--- src/rtl/instr_loader.sv ---
// Byte-stream instruction loader: packs incoming code bytes into DATA_WIDTH
// windows and writes them to instruction memory, guarding the memory capacity.
module instr_loader #(
    parameter int unsigned DATA_WIDTH = 32,
    parameter int unsigned LOG_WIN    = 2,
    parameter int unsigned ADDR_WIDTH = 10,
    parameter int unsigned DEPTH      = 1024
) (
    input  logic                    clk,
    input  logic                    rst_n,
    input  logic                    start,
    input  logic [7:0]              s_byte,
    input  logic                    s_vld,
    input  logic                    s_last,
    output logic                    s_rdy,
    output logic                    we,
    output logic [LOG_WIN-1:0]      write_pointer_shift_minusone,
    output logic [DATA_WIDTH-1:0]   wr_data,
    input  logic                    wr_stall,
    output logic [ADDR_WIDTH:0]     byte_count,
    output logic                    load_done,
    output logic                    overflow_err
);

    localparam int unsigned WIN_BYTES = DATA_WIDTH / 8;
    localparam int unsigned FILL_W    = LOG_WIN + 1;
    localparam int unsigned CNT_W     = ADDR_WIDTH + 1;
    localparam int unsigned SUM_W     = ADDR_WIDTH + 2;

    localparam logic [1:0] S_IDLE = 2'd0;
    localparam logic [1:0] S_FILL = 2'd1;
    localparam logic [1:0] S_EMIT = 2'd2;
    localparam logic [1:0] S_DONE = 2'd3;

    logic [1:0]            state,      state_d;
    logic [FILL_W-1:0]     fill_cnt,   fill_cnt_d;
    logic                  has_last,   has_last_d;
    logic                  ovf_pend,   ovf_pend_d;
    logic                  s_rdy_d;
    logic                  we_d;
    logic [LOG_WIN-1:0]    shift_d;
    logic [DATA_WIDTH-1:0] wr_data_d;
    logic [CNT_W-1:0]      byte_count_d;
    logic                  load_done_d;
    logic                  overflow_err_d;
    logic [FILL_W-1:0]     fill_next;
    logic [SUM_W-1:0]      sum_next;
    logic                  ovf_next;

    // State and registered outputs; wr_data doubles as the window assembly buffer.
    always_ff @(posedge clk) begin
        if (!rst_n) begin
            state                        <= S_IDLE;
            fill_cnt                     <= '0;
            has_last                     <= 1'b0;
            ovf_pend                     <= 1'b0;
            s_rdy                        <= 1'b0;
            we                           <= 1'b0;
            write_pointer_shift_minusone <= '0;
            wr_data                      <= '0;
            byte_count                   <= '0;
            load_done                    <= 1'b0;
            overflow_err                 <= 1'b0;
        end else begin
            state                        <= state_d;
            fill_cnt                     <= fill_cnt_d;
            has_last                     <= has_last_d;
            ovf_pend                     <= ovf_pend_d;
            s_rdy                        <= s_rdy_d;
            we                           <= we_d;
            write_pointer_shift_minusone <= shift_d;
            wr_data                      <= wr_data_d;
            byte_count                   <= byte_count_d;
            load_done                    <= load_done_d;
            overflow_err                 <= overflow_err_d;
        end
    end

    // Next-state and next-output logic.
    always_comb begin
        state_d        = state;
        fill_cnt_d     = fill_cnt;
        has_last_d     = has_last;
        ovf_pend_d     = ovf_pend;
        s_rdy_d        = s_rdy;
        we_d           = we;
        shift_d        = write_pointer_shift_minusone;
        wr_data_d      = wr_data;
        byte_count_d   = byte_count;
        load_done_d    = load_done;
        overflow_err_d = overflow_err;
        fill_next      = fill_cnt + FILL_W'(1);
        sum_next       = SUM_W'(byte_count) + SUM_W'(fill_next);
        ovf_next       = (sum_next > SUM_W'(DEPTH));

        case (state)
            S_IDLE, S_DONE: begin
                if (start) begin
                    state_d        = S_FILL;
                    fill_cnt_d     = '0;
                    has_last_d     = 1'b0;
                    ovf_pend_d     = 1'b0;
                    s_rdy_d        = 1'b1;
                    we_d           = 1'b0;
                    shift_d        = '0;
                    wr_data_d      = '0;
                    byte_count_d   = '0;
                    load_done_d    = 1'b0;
                    overflow_err_d = 1'b0;
                end
            end

            S_FILL: begin
                if (s_vld && s_rdy) begin
                    for (int unsigned i = 0; i < WIN_BYTES; i++) begin
                        if (fill_cnt == FILL_W'(i)) begin
                            wr_data_d[i*8 +: 8] = s_byte;
                        end
                    end
                    fill_cnt_d = fill_next;
                    // Window closes on a full lane set or on the final byte.
                    if (fill_next == FILL_W'(WIN_BYTES) || s_last) begin
                        state_d    = S_EMIT;
                        s_rdy_d    = 1'b0;
                        has_last_d = s_last;
                        shift_d    = LOG_WIN'(fill_cnt);
                        ovf_pend_d = ovf_next;
                        we_d       = !ovf_next;
                    end
                end
            end

            S_EMIT: begin
                if (ovf_pend) begin
                    // Capacity exceeded: drop this window and end the load.
                    state_d        = S_DONE;
                    ovf_pend_d     = 1'b0;
                    we_d           = 1'b0;
                    fill_cnt_d     = '0;
                    wr_data_d      = '0;
                    shift_d        = '0;
                    overflow_err_d = 1'b1;
                    load_done_d    = 1'b1;
                end else if (!wr_stall) begin
                    byte_count_d = byte_count + CNT_W'(fill_cnt);
                    fill_cnt_d   = '0;
                    wr_data_d    = '0;
                    shift_d      = '0;
                    we_d         = 1'b0;
                    if (has_last) begin
                        state_d     = S_DONE;
                        load_done_d = 1'b1;
                    end else begin
                        state_d = S_FILL;
                        s_rdy_d = 1'b1;
                    end
                end
            end

            default: begin
                state_d = S_IDLE;
            end
        endcase
    end

endmodule

--- config.mk ---
export PLATFORM = ihp-sg13g2
export DESIGN_NAME = instr_loader
export DESIGN_NICKNAME = d
export VERILOG_FILES = /design/src/rtl/instr_loader.sv
export SDC_FILE = /design/constraint.sdc
export NUM_CORES = 1
export LEC_CHECK = 0
export ABC_AREA = 1
export BUFFER_PORTS_ARGS = -buffer_cell sg13g2_buf_2
export CORE_ASPECT_RATIO = 1.5
export CORE_MARGIN = 20
export CORE_UTILIZATION = 59
export CTS_CLUSTER_SIZE = 6
export DETAILED_ROUTE_END_ITERATION = 8
export PLACE_DENSITY = 0.87
export SLEW_MARGIN = 20
export SYNTH_ARGS = -nofsm -noshare
export SYNTH_HDL_FRONTEND = slang
export SYNTH_SLANG_ARGS = --single-unit
--- constraint.sdc ---
create_clock -name clk -period 2.6 [get_ports clk]
set_clock_uncertainty 0.15 [all_clocks]
set_input_delay 0.26 -clock clk [delete_from_list [all_inputs] [get_ports clk]]
set_output_delay 0.26 -clock clk [all_outputs]
set_load 0.02 [all_outputs]
--- ihp-sg13g2_excerpts/config.mk ---
# Excerpt of ihp-sg13g2/config.mk
# The design's config.mk overrides what is set with ?=.
export DONT_USE_CELLS += \
sg13g2_lgcp_1 \
sg13g2_sighold \
sg13g2_slgcp_1 \
sg13g2_dfrbp_2
export CORE_MARGIN ?= 17.5
export PLACE_DENSITY ?= 0.65
export MIN_ROUTING_LAYER    ?= Metal2
export MAX_ROUTING_LAYER    ?= Metal5
--- ihp-sg13g2_excerpts/tech.lef ---
# Excerpt of ihp-sg13g2/lef/sg13g2_tech.lef
LAYER Metal1
  TYPE ROUTING ;
  DIRECTION HORIZONTAL ;
  PITCH 0.42 ;
  WIDTH 0.16 ;
END Metal1
LAYER Metal2
  TYPE ROUTING ;
  DIRECTION VERTICAL ;
  PITCH 0.48 ;
  WIDTH 0.20 ;
END Metal2
LAYER Metal3
  TYPE ROUTING ;
  DIRECTION HORIZONTAL ;
  PITCH 0.42 ;
  WIDTH 0.20 ;
END Metal3
LAYER Metal4
  TYPE ROUTING ;
  DIRECTION VERTICAL ;
  PITCH 0.48 ;
  WIDTH 0.20 ;
END Metal4
LAYER Metal5
  TYPE ROUTING ;
  DIRECTION HORIZONTAL ;
  PITCH 0.42 ;
  WIDTH 0.20 ;
END Metal5
# Excerpt of ihp-sg13g2/lef/sg13g2_stdcell.lef
SITE CoreSite
  CLASS CORE ;
  SIZE 0.48 BY 3.78 ;
END CoreSite
--- ihp-sg13g2_excerpts/setRC.tcl ---
# Excerpt of ihp-sg13g2/setRC.tcl
# kohm/um and pF/um, for estimates until the routed wires are extracted.
set_layer_rc -layer Metal2 -resistance 2.53519E-03 -capacitance 1.69121E-04
set_layer_rc -layer Metal3 -resistance 1.54329E-03 -capacitance 1.82832E-04
set_layer_rc -layer Metal4 -resistance 6.31424E-04 -capacitance 1.66454E-04
set_layer_rc -layer Metal5 -resistance 6.84051E-04 -capacitance 8.57431E-05
set_wire_rc -signal -resistance 2.07259E-03 -capacitance 1.73072E-04
set_wire_rc -clock -resistance 2.48603E-03 -capacitance 1.44812E-04
--- ihp-sg13g2_excerpts/cells.lib ---
/* Parts of the Liberty data used for synthesis and timing (excerpt, values as in the source). It
   holds, for a selection of cell families, the type with the most total area after synthesis of run
   1. Some cells of the worst setup path after layout of run 1 are included. Delay tables are given
   for some arcs of that path. Further tables are examples, with their first few index points only.
   Other cells, attributes and tables are omitted. */
/* ihp-sg13g2/lib/sg13g2_stdcell_typ_1p20V_25C.lib */
library (sg13g2_stdcell_typ_1p20V_25C) {
  delay_model : table_lookup;
  capacitive_load_unit (1,pf);
  leakage_power_unit : "1pW";
  time_unit : "1ns";
  voltage_unit : "1V";
  nom_temperature : 25;
  nom_voltage : 1.2;
  operating_conditions (sg13g2_stdcell_typ_1p20V_25C) {
    process : 1;
    temperature : 25;
    voltage : 1.2;
  }
  power_lut_template (POWER_7x7ds1) {
    variable_1 : input_transition_time;
    variable_2 : total_output_net_capacitance;
  }
  lu_table_template (TIMING_DELAY_7x7ds1) {
    variable_1 : input_net_transition;
    variable_2 : total_output_net_capacitance;
  }
  power_lut_template (passive_POWER_7x1ds1) {
    variable_1 : input_transition_time;
  }
  cell (sg13g2_a21oi_1) {
    area : 9.072;
    cell_leakage_power : 114.477;
    pin (Y) {
      direction : "output";
      function : "!((A1*A2)+B1)";
      internal_power () {
        related_pin : "B1";
        rise_power (POWER_7x7ds1) {
          index_1 ("0.0186, 0.0966, 0.174");
          index_2 ("0.001, 0.0234");
          values ( \
            "0.00220478, 0.00264468", \
            "0.00214634, 0.00240001", \
            "0.00229774, 0.00232475" \
          );
        }
      }
    }
    pin (A1) {
      direction : "input";
      capacitance : 0.00301392;
      rise_capacitance : 0.00298592;
      fall_capacitance : 0.00304192;
    }
    pin (A2) {
      direction : "input";
      capacitance : 0.00304949;
      rise_capacitance : 0.00309582;
      fall_capacitance : 0.00300316;
    }
    pin (B1) {
      direction : "input";
      capacitance : 0.00287829;
      rise_capacitance : 0.0029488;
      fall_capacitance : 0.00280779;
    }
  }
  cell (sg13g2_buf_1) {
    area : 7.2576;
    pin (X) {
      direction : "output";
      function : "A";
      timing () {
        related_pin : "A";
        timing_sense : positive_unate;
        timing_type : combinational;
        cell_rise (TIMING_DELAY_7x7ds1) {
          index_1 ("0.0186, 0.0966, 0.174, 0.3294, 0.6408, 1.263, 2.5074");
          index_2 ("0.001, 0.0234, 0.039, 0.0648, 0.108, 0.18, 0.3");
          values ( \
            "0.0497009, 0.115315, 0.158891, 0.230819, 0.350969, 0.551218, 0.884669", \
            "0.0829743, 0.149228, 0.192875, 0.26469, 0.385024, 0.585176, 0.91895", \
            "0.103788, 0.170779, 0.214343, 0.286279, 0.406452, 0.606907, 0.940268", \
            "0.132908, 0.202704, 0.246186, 0.317797, 0.437829, 0.63809, 0.971759", \
            "0.172056, 0.249008, 0.292117, 0.363637, 0.483223, 0.683356, 1.01661", \
            "0.224761, 0.315172, 0.358203, 0.429152, 0.5489, 0.747993, 1.08054", \
            "0.295565, 0.406667, 0.45348, 0.525325, 0.64542, 0.845755, 1.1786" \
          );
        }
      }
    }
    pin (A) {
      direction : "input";
      capacitance : 0.00226339;
      rise_capacitance : 0.00229273;
      fall_capacitance : 0.00223405;
    }
  }
  cell (sg13g2_dfrbpq_1) {
    area : 48.9888;
    cell_leakage_power : 510.516;
    pin (Q) {
      direction : "output";
      function : "IQ";
    }
    pin (CLK) {
      direction : "input";
      capacitance : 0.00276968;
      rise_capacitance : 0.00296935;
      fall_capacitance : 0.00253673;
      internal_power () {
        rise_power (passive_POWER_7x1ds1) {
          index_1 ("0.0186, 0.0966, 0.174");
          values ( \
            "0.0110468, 0.0106605, 0.0106869" \
          );
        }
      }
    }
    pin (D) {
      direction : "input";
      capacitance : 0.00141962;
      rise_capacitance : 0.00140953;
      fall_capacitance : 0.00142972;
    }
    pin (RESET_B) {
      direction : "input";
      capacitance : 0.00508666;
      rise_capacitance : 0.00509659;
      fall_capacitance : 0.00507838;
    }
    ff (IQ,IQN) {
      clear : "RESET_B'";
      clocked_on : "CLK";
      next_state : "D";
    }
  }
  cell (sg13g2_nand2_2) {
    area : 10.8864;
    pin (Y) {
      direction : "output";
      function : "!(A*B)";
      timing () {
        related_pin : "A";
        timing_sense : negative_unate;
        timing_type : combinational;
        cell_rise (TIMING_DELAY_7x7ds1) {
          index_1 ("0.0186, 0.0966, 0.174, 0.3294, 0.6408, 1.263, 2.5074");
          index_2 ("0.001, 0.0468, 0.078, 0.1296, 0.216, 0.36, 0.6");
          values ( \
            "0.0204448, 0.0866931, 0.130066, 0.201709, 0.321519, 0.521535, 0.854174", \
            "0.0389719, 0.129352, 0.17423, 0.246253, 0.366263, 0.566894, 0.898911", \
            "0.0479238, 0.162963, 0.213153, 0.287989, 0.408361, 0.608127, 0.94122", \
            "0.0586559, 0.215349, 0.278572, 0.365618, 0.493871, 0.696396, 1.0294", \
            "0.0700427, 0.290943, 0.376267, 0.490198, 0.644725, 0.866484, 1.20814", \
            "0.0791267, 0.387389, 0.510154, 0.665455, 0.870482, 1.14542, 1.53377", \
            "0.0791996, 0.503868, 0.678895, 0.90381, 1.19155, 1.56492, 2.05927" \
          );
        }
      }
    }
    pin (A) {
      direction : "input";
      capacitance : 0.00559162;
      rise_capacitance : 0.00568422;
      fall_capacitance : 0.00549903;
    }
    pin (B) {
      direction : "input";
      capacitance : 0.00571313;
      rise_capacitance : 0.00595231;
      fall_capacitance : 0.00547395;
    }
  }
  cell (sg13g2_o21ai_1) {
    area : 9.072;
    cell_leakage_power : 126.64;
    pin (Y) {
      direction : "output";
      function : "!((A1+A2)*B1)";
      timing () {
        related_pin : "A2";
        timing_sense : negative_unate;
        timing_type : combinational;
        cell_fall (TIMING_DELAY_7x7ds1) {
          index_1 ("0.0186, 0.0966, 0.174, 0.3294, 0.6408, 1.263, 2.5074");
          index_2 ("0.001, 0.0234, 0.039, 0.0648, 0.108, 0.18, 0.3");
          values ( \
            "0.0393224, 0.133673, 0.19786, 0.304057, 0.481726, 0.777599, 1.27088", \
            "0.0625656, 0.168741, 0.233757, 0.340186, 0.518086, 0.81456, 1.30742", \
            "0.0752713, 0.197652, 0.26575, 0.373535, 0.551716, 0.848064, 1.34173", \
            "0.0903018, 0.244209, 0.320506, 0.435625, 0.617644, 0.914489, 1.40805", \
            "0.105905, 0.314431, 0.408094, 0.540585, 0.739224, 1.04678, 1.54334", \
            "0.119384, 0.412472, 0.536391, 0.703169, 0.938571, 1.28172, 1.80436", \
            "0.127418, 0.532428, 0.707497, 0.935265, 1.23622, 1.65535, 2.25106" \
          );
        }
      }
    }
    pin (A1) {
      direction : "input";
      capacitance : 0.00337155;
      rise_capacitance : 0.00346418;
      fall_capacitance : 0.00327892;
    }
    pin (A2) {
      direction : "input";
      capacitance : 0.0033406;
      rise_capacitance : 0.00352754;
      fall_capacitance : 0.00315366;
    }
    pin (B1) {
      direction : "input";
      capacitance : 0.00320963;
      rise_capacitance : 0.00329962;
      fall_capacitance : 0.00311964;
    }
  }
}
# == Use of the excerpt's cells after synthesis of run 1 ==
# synth_cells_by_type
cell_type,n,total_area_um2
dfrbpq_1,56,2743.4
a21oi_1,45,408.2
o21ai_1,34,308.4
nand2_2,3,32.7
buf_1,4,29.0
other types (26),195,1629.3
all cells,337,5151.0

# == Slew, load and delay along the final worst setup path of run 1 ==
# With extracted wires. A load is pins plus wire; the timer also models wire resistance, so a delay can differ from the table's value at that load.
# layout_path_start
path_kind,register to register
launch_clock_arrival_ns,0.2302
# layout_path_arcs
cell_type,arc,edge_in_out,input_wire_delay_ns,in_slew_ns,fanout,load_cap_pF,cell_delay_ns,out_arrival_ns
dfrbpq_1,CLK->Q,rise->rise,0.0000,0.0479,2,0.0209,0.2283,0.4585
inv_4,A->Y,rise->fall,0.0002,0.0919,2,0.0109,0.0400,0.4987
nor2_2,B->Y,fall->rise,0.0001,0.0262,2,0.0078,0.0540,0.5529
buf_1,A->X,rise->rise,0.0001,0.0508,8,0.0441,0.1868,0.7398
inv_4,A->Y,rise->fall,0.0006,0.1847,7,0.0366,0.0844,0.8249
a21oi_1,B1->Y,fall->rise,0.0003,0.0623,1,0.0036,0.0757,0.9009
nor2_1,A->Y,rise->fall,0.0000,0.0627,2,0.0093,0.0633,0.9642
nand2_2,A->Y,fall->rise,0.0001,0.0513,6,0.0298,0.0761,1.0404
inv_4,A->Y,rise->fall,0.0004,0.0800,6,0.0278,0.0516,1.0923
o21ai_1,B1->Y,fall->rise,0.0001,0.0367,3,0.0120,0.0722,1.1646
buf_1,A->X,rise->rise,0.0001,0.1527,8,0.0338,0.1936,1.3583
buf_1,A->X,rise->rise,0.0003,0.1435,7,0.0332,0.1895,1.5482
o21ai_1,A2->Y,rise->fall,0.0002,0.1414,1,0.0031,0.0806,1.6290
a21oi_1,B1->Y,fall->rise,0.0000,0.0673,1,0.0032,0.0748,1.7038
# layout_path_end
t_arrival_ns,1.7038
required_ns,2.5563
path_slack_ns,0.8525

==> impl_metrics.yaml, run 1 <==
cells_and_area:
  fin_cells: 464
  multiInputGateArea_sq_um: 1930
  layout.nets: 480
  ff_latch_area_sq_um: 2740
  n_fill_cell: 403
  layout-drive-gt1-share_pct: 18.8
  diodes: 0
  syn2layout_area_growth_pct: 19.9
  design_area_sq_um: 6170
placed_design:
  dpl_cell_area_sq_um: 6040
  gp_congestion: 0.562
  port-buffer-count: 62
  placedCellCount: 455
  dp_hpwl_um: 8430
floorplan:
  initial_utilization_pct: 62.0
  die_h_um: 154
  tapcell.inserted: 0
  std_cell_rows: 29
  core_area_sq_um: 8310
  dieWidth_um: 116
  dieArea_sq_um: 18000
  pin_count: 63
synthesis:
  synth_seq_cells: 56
  yosys_warnings: 1
  yosysUniqueCellTypes: 31
  syn_avg_cell_area_sq_um: 15.3
  synthCells: 337
  ys.flop_type: "dfrbpq_1"
  synth_area_sq_um: 5150
  yosysSeqAreaShare_pct: 53.3
power:
  combPwrFrac_pct: 37.5
  p_sw_uw: 1070
  switching_share_pct: 34.3
  power.density_nw_per_um2: 505
  leakagePower_uw: 0.160
  p_clk_share_pct: 9.5
  internal_power_uw: 2050
  seqPwrFrac_pct: 53.0
  peakVddDrop_uv: 7520
grt:
  gr-usage-metal2_pct: 23.3
  grt_antenna_before_repair: 0
  use_metal4_pct: 0.187
  track_usage_pct: 7.95
  first_global_vias: 2538
  grt_most_used_layer: "Metal2"
  grt_use_metal3_pct: 10.2
  grt_max_degree: 9
  grt_overflow: 0
  grt_pass1_wl_um: 15800
clocking:
  htreeDepth: 3
  cts_resized: 0
  cts.sinks: 56
  postCtsSetupBuffers: 0
  hold_buffers: 0
  cts_buffers: 9
  clk_path_buf_depth: 2
  tritoncts: "built"
  clkLatencyLatePin_ns: 0.24
  path_clk_slew_ns: 0.05
  cts-root-buf: "buf_4"
route:
  firstDrtPassIters: 4
  via_per_inst: 5.44
  finalWirelength_um: 10200
  first_iter_violations: 193
  drc_errors: 0
  wire_per_inst_um: 21.9
  ant_nets: 0
  vias: 2526
sta:
  slew_viol_final: 0
  hold_viol: 0
  slew_headroom_pct: 89.3
  max_freq_mhz: 572
  fin_setup_tns_ns: 0
  fin_crit_ns: 1.75
  finalSetupViolations: 0
  holdWs_ns: 0.0765
  drv_fanout: 0
  worst_pin_slew_ns: 0.269
  post-route-period-util_pct: 67.2
  rsz0062_at_grt: "no"
worst_setup_path:
  cp_max_fo: 8
  r2r_start: "state[0]"
  startpoint: "state[0]"
  startpoint_type: "flip-flop"
  end_kind: "flip-flop"
  worst_ep_required_time_ns: 2.56
  r2r_end: "wr_data[3]"
  r2r_cells: 13
  cp.arrival_ns: 1.70
  rrSetupSlack_ns: 0.85
  crit_type: "flip-flop to flip-flop"
hold_path:
  min_delay_worst_endpoint: "has_last"
  hold_path_class: "input pin to flip-flop"
  hold_depth: 3
  holdCritStartpoint: "s_last"
status:
  status: "finished, final reports clean"
job:
  maxCapViolCount: 0
[cell usage after synthesis (3+ instances only)]
library cell	number	area, sq um
nand2_1	31	225
nor2_1	39	283
xnor2_1	3	43.5
buf_4	3	43.5
inv_1	44	240
nand2_2	3	32.7
a21o_1	3	38.1
buf_8	3	70.8
o21ai_1	34	308
inv_2	3	21.8
inv_4	4	43.5
buf_2	3	27.2
buf_1	4	29.0
nor3_1	18	163
nor2b_1	12	109
a21oi_1	45	408
nand3_1	11	99.8
dfrbpq_1	56	2740
[registers in the layout, summed over array words and instances, names as in the netlist]
| signal | flops |
|---|---|
| wr_data | 32 |
| load_done | 1 |
| ovf_pend | 1 |
| has_last | 1 |
| byte_count | 11 |
| state | 2 |
| we | 1 |
| overflow_err | 1 |
| write_pointer_shift_minusone | 2 |
| s_rdy | 1 |
| fill_cnt | 3 |
[power groups by stage]
stage	logic, uW	registers, uW	clock network (uW)
final	1170	1650	297
after global routing	1300	1670	329
after CTS	1170	1650	306
after detailed placement	1170	1670	0
after global placement	1130	1660	0
after floorplan	791	1750	0
[worst max-delay path by stage]
stage / end / slack [ns]
finish: wr_data[3] / 0.85
global route: wr_data[5] / 0.71
CTS: wr_data[2] / 0.87
detailed placement: wr_data[1] / 0.88
global placement: wr_data[21] / 0.97
floorplan: wr_data[6] / 1.26
[per-layer routing]
layer | wire length, um | share of wire [%]
Metal2 | 5980 | 59
Metal3 | 3830 | 38
Metal4 | 363 | 3.6
Metal5 | 0 | 0
[layout make-up]
type,instances,share of cell area (%)
Sequential cell,56,44.4
Multi-Input combinational cell,216,31.2
Timing Repair Buffer,76,10.8
Tie cell,56,6.58
Inverter,51,4.94
Clock buffer,9,2.12
[cell usage in the layout, fill, tap and decap left out, drive strengths merged, types with 3 or more instances in the layout]
cell and n:
nor2b 13, a21oi 46, xnor2 3, dfrbpq 56
nor3 20, nor2 41, nand3 11, o21ai 34
nand2 34, a21o 3, buf 85, inv 51
tiehi 56
[per-stage QoR]
step | total power [uW] | setup slack [ns] | util, %
after floorplan | 2540 | 1.26 | -
final | 3120 | 0.853 | 74.3
after CTS | 3130 | 0.871 | 74.3
after detailed placement | 2840 | 0.883 | 72.7
after global placement | 2790 | 0.973 | 72.7
after global routing | 3300 | 0.712 | 74.3
[logic make-up after synthesis]
group / Yosys count / share of synthesized area [%]
flops: 56 / 53.3
compound gates: 86 / 15.6
buf+inv: 64 / 9.23
simple gates: 125 / 20.3
other cells: 1 / 0.141
xor+xnor: 5 / 1.41
[worst max-delay path, stage by stage, from the launching register on]
cell and delay (ns):
dfrbpq_1 0.23, inv_4 0.04, nor2_2 0.05, buf_1 0.19, inv_4 0.08, a21oi_1 0.08, nor2_1 0.06, nand2_2 0.08
inv_4 0.05, o21ai_1 0.07, buf_1 0.19, buf_1 0.19, o21ai_1 0.08, a21oi_1 0.07
No activity file was read; power rests on OpenSTA's default activity.
==> inputs of run 2 (changes only) <==
--- a/config.mk
+++ b/config.mk
@@ -5,14 +5,14 @@
 export SDC_FILE = /design/constraint.sdc
 export NUM_CORES = 1
 export LEC_CHECK = 0
-export ABC_AREA = 1
+export ABC_AREA = 0
 export BUFFER_PORTS_ARGS = -buffer_cell sg13g2_buf_2
 export CORE_ASPECT_RATIO = 1.5
 export CORE_MARGIN = 20
-export CORE_UTILIZATION = 59
+export CORE_UTILIZATION = 50
 export CTS_CLUSTER_SIZE = 6
 export DETAILED_ROUTE_END_ITERATION = 8
-export PLACE_DENSITY = 0.87
+export PLACE_DENSITY = 0.78
 export SLEW_MARGIN = 20
 export SYNTH_ARGS = -nofsm -noshare
 export SYNTH_HDL_FRONTEND = slang
==> constraint.sdc (replaced) <==
create_clock -name clk -period 1.5 [get_ports clk]
set_clock_uncertainty 0.15 [all_clocks]
set_input_delay 0.15 -clock clk [delete_from_list [all_inputs] [get_ports clk]]
set_output_delay 0.15 -clock clk [all_outputs]
set_load 0.02 [all_outputs]
==> impl_metrics.yaml, run 2 <==
cells_and_area:
  diodes: 0
  reg_top3: "wr_data (32), byte_count (11), fill_cnt (3)"
  fin_util_pct: 65.1
  layout.nets: 484
  fin_cells: 468
  layout-drive-gt1-share_pct: 18.2
  final_cell_mix: "buf_2, dfrbpq_1, tiehi"
  syn2layout_area_growth_pct: 25.4
  largest_reg_flops: 32
  regMostFlops: "wr_data"
  final_common_cell: "buf_2"
placed_design:
  port-buffer-count: 62
  gp_congestion: 0.514
  dp_hpwl_um: 8510
  placedCellCount: 448
grt:
  grt_overflow: 0
  grt_max_degree: 9
  grt_antenna_before_repair: 0
  grt_pass1_wl_um: 16600
  track_usage_pct: 7.36
  first_global_vias: 2511
route:
  wire_per_inst_um: 22.9
  via_per_inst: 5.43
  drc_errors: 0
  ant_nets: 0
  finalWirelength_um: 10700
  vias: 2543
  first_iter_violations: 191
  firstDrtPassIters: 4
sta:
  slew_viol_final: 0
  slew_headroom_pct: 87.8
  finalSetupViolations: 0
  rsz0062_at_grt: "yes"
  worst_pin_slew_ns: 0.305
  hold_viol: 0
  max_freq_mhz: 706
  post-route-period-util_pct: 94.4
  drv_fanout: 0
  fin_crit_ns: 1.42
synthesis:
  yosysSeqAreaShare_pct: 52.9
  synth_area_leader_cell: "dfrbpq_1"
  ys.flop_type: "dfrbpq_1"
  synth_seq_cells: 56
  syn_avg_cell_area_sq_um: 15.9
  synth_top_area_share_pct: 52.9
  yosys_warnings: 1
  yosys-top-cells-count: "dfrbpq_1, o21ai_1, nand2_1, inv_1, nor2_1"
  synthCells: 326
  yosysUniqueCellTypes: 29
  yosys.cell_count.top_type: "dfrbpq_1"
  synth.top_cells.by_area: "dfrbpq_1, o21ai_1, nand2_1"
  synth_area_sq_um: 5190
power:
  power.density_nw_per_um2: 432
  peakVddDrop_uv: 7780
  leakagePower_uw: 0.248
clocking:
  clk_path_buf_depth: 2
  cts.sinks: 56
  path_clk_slew_ns: 0.05
  clkLatencyLatePin_ns: 0.23
  htreeDepth: 3
  cts-root-buf: "buf_4"
  tritoncts: "built"
  cts_buffers: 9
worst_setup_path:
  cp_cell_sequence: "and2_1 -> a221oi_1 -> nor4_2 -> buf_4 -> nand4_1 -> xor2_1 -> nor2_1"
  end_kind: "flip-flop"
  slowest_delay_ns: 0.30
  crit_type: "flip-flop to flip-flop"
  cp.arrival_ns: 1.38
  cp_slowest_cell: "dfrbpq_1"
  r2r_cells: 7
  startpoint_type: "flip-flop"
  cp_max_fo: 8
  worst_ep_required_time_ns: 1.46
status:
  status: "finished, final reports clean"
floorplan:
  pin_count: 63
  dieArea_sq_um: 20300
  core_area_sq_um: 9990
  tapcell.inserted: 0
  die_h_um: 165
  std_cell_rows: 32
  dieWidth_um: 123
  initial_utilization_pct: 51.9
hold_path:
  hold_path_class: "input pin to flip-flop"
  hold_depth: 3
job:
  maxCapViolCount: 0
## run 2: cell types whose count changed after synthesis, moves of 8 or more
cell,previous run,this run
and2_1,0,8
nor2_1,39,30
inv_1,44,33
a22oi_1,2,11
a21oi_1,45,12
nor2b_1,12,4
## run 2: path summary, 6_finish.rpt
| kind | from | endpoint | slack, ns |
|---|---|---|---|
| worst max-delay path | fill_cnt[0] | byte_count[6] | 0.08 |
| worst min-delay path | rst_n | wr_data[12] | 0.04 |
| worst max register to register | fill_cnt[0] | byte_count[6] | 0.08 |
| worst min register to register | wr_data[28] | wr_data[28] | 0.15 |
## run 2: timing repair
action / in CTS / in global routing
resized for setup: 2 / 7
cloned: 0 / 0
setup buffers: 0 / 2
hold buffers: 9 / 0
setup endpoints to repair: 12 / 34
hold endpoints to repair: 32 / 0
pin swaps: 0 / 2
## run 2: power by group
group / internal, uW / total, uW / switching, uW
logic: 93.9 / 238 / 144
clock network: 221 / 518 / 296
registers: 2040 / 2050 / 13.6
## run 2: critical path, delay by kind of cell, from the launching register on
kind / cells / cell delay [ns]
flops: 1 / 0.30
simple gates: 4 / 0.47
compound gates: 1 / 0.10
buf+inv: 1 / 0.15
xor+xnor: 1 / 0.13
## run 2: layout make-up
| class | instances | area, sq um |
|---|---|---|
| fillers | 524 | 3490 |
| flip-flops and latches | 56 | 2740 |
| inverters | 33 | 180 |
| repair buffers | 93 | 927 |
| clock buffers | 9 | 131 |
| tie cells | 56 | 406 |
| multi-input cells | 221 | 2110 |
## run 2: through the flow
step           hold slack (ns)  power, uW  setup WS, ns  instance area (sq um)  TNS, ns
2_1_floorplan           0.0956       2220         0.145                   5580        0
3_3_place_gp             0.135       2290        0.0552                   6160        0
3_5_place_dp             0.138       2290       -0.0300                   6160   -0.116
4_1_cts                 0.0288       2820        0.0263                   6450        0
5_1_grt                 0.0379       2900       -0.0162                   6500  -0.0193
6_report                0.0354       2810        0.0838                   6500        0
## run 2: cells by family after synthesis
| family | synth area share, % |
|---|---|
| AO/OA/AOI/OAI | 13.4 |
| XOR/XNOR | 3.36 |
| buffers and inverters | 6.65 |
| flip-flops | 52.9 |
| other | 0.140 |
| AND/OR/NAND/NOR | 23.5 |
## run 2: layer usage
metal / vias to the layer above / GRT usage, % / wire (um)
Metal3: 60 / 9.71 / 4130
Metal2: 1115 / 21.3 / 6150
Metal4: 0 / 0.192 / 433
Metal5: - / 0 / 0
Metal1: 1368 / - / -
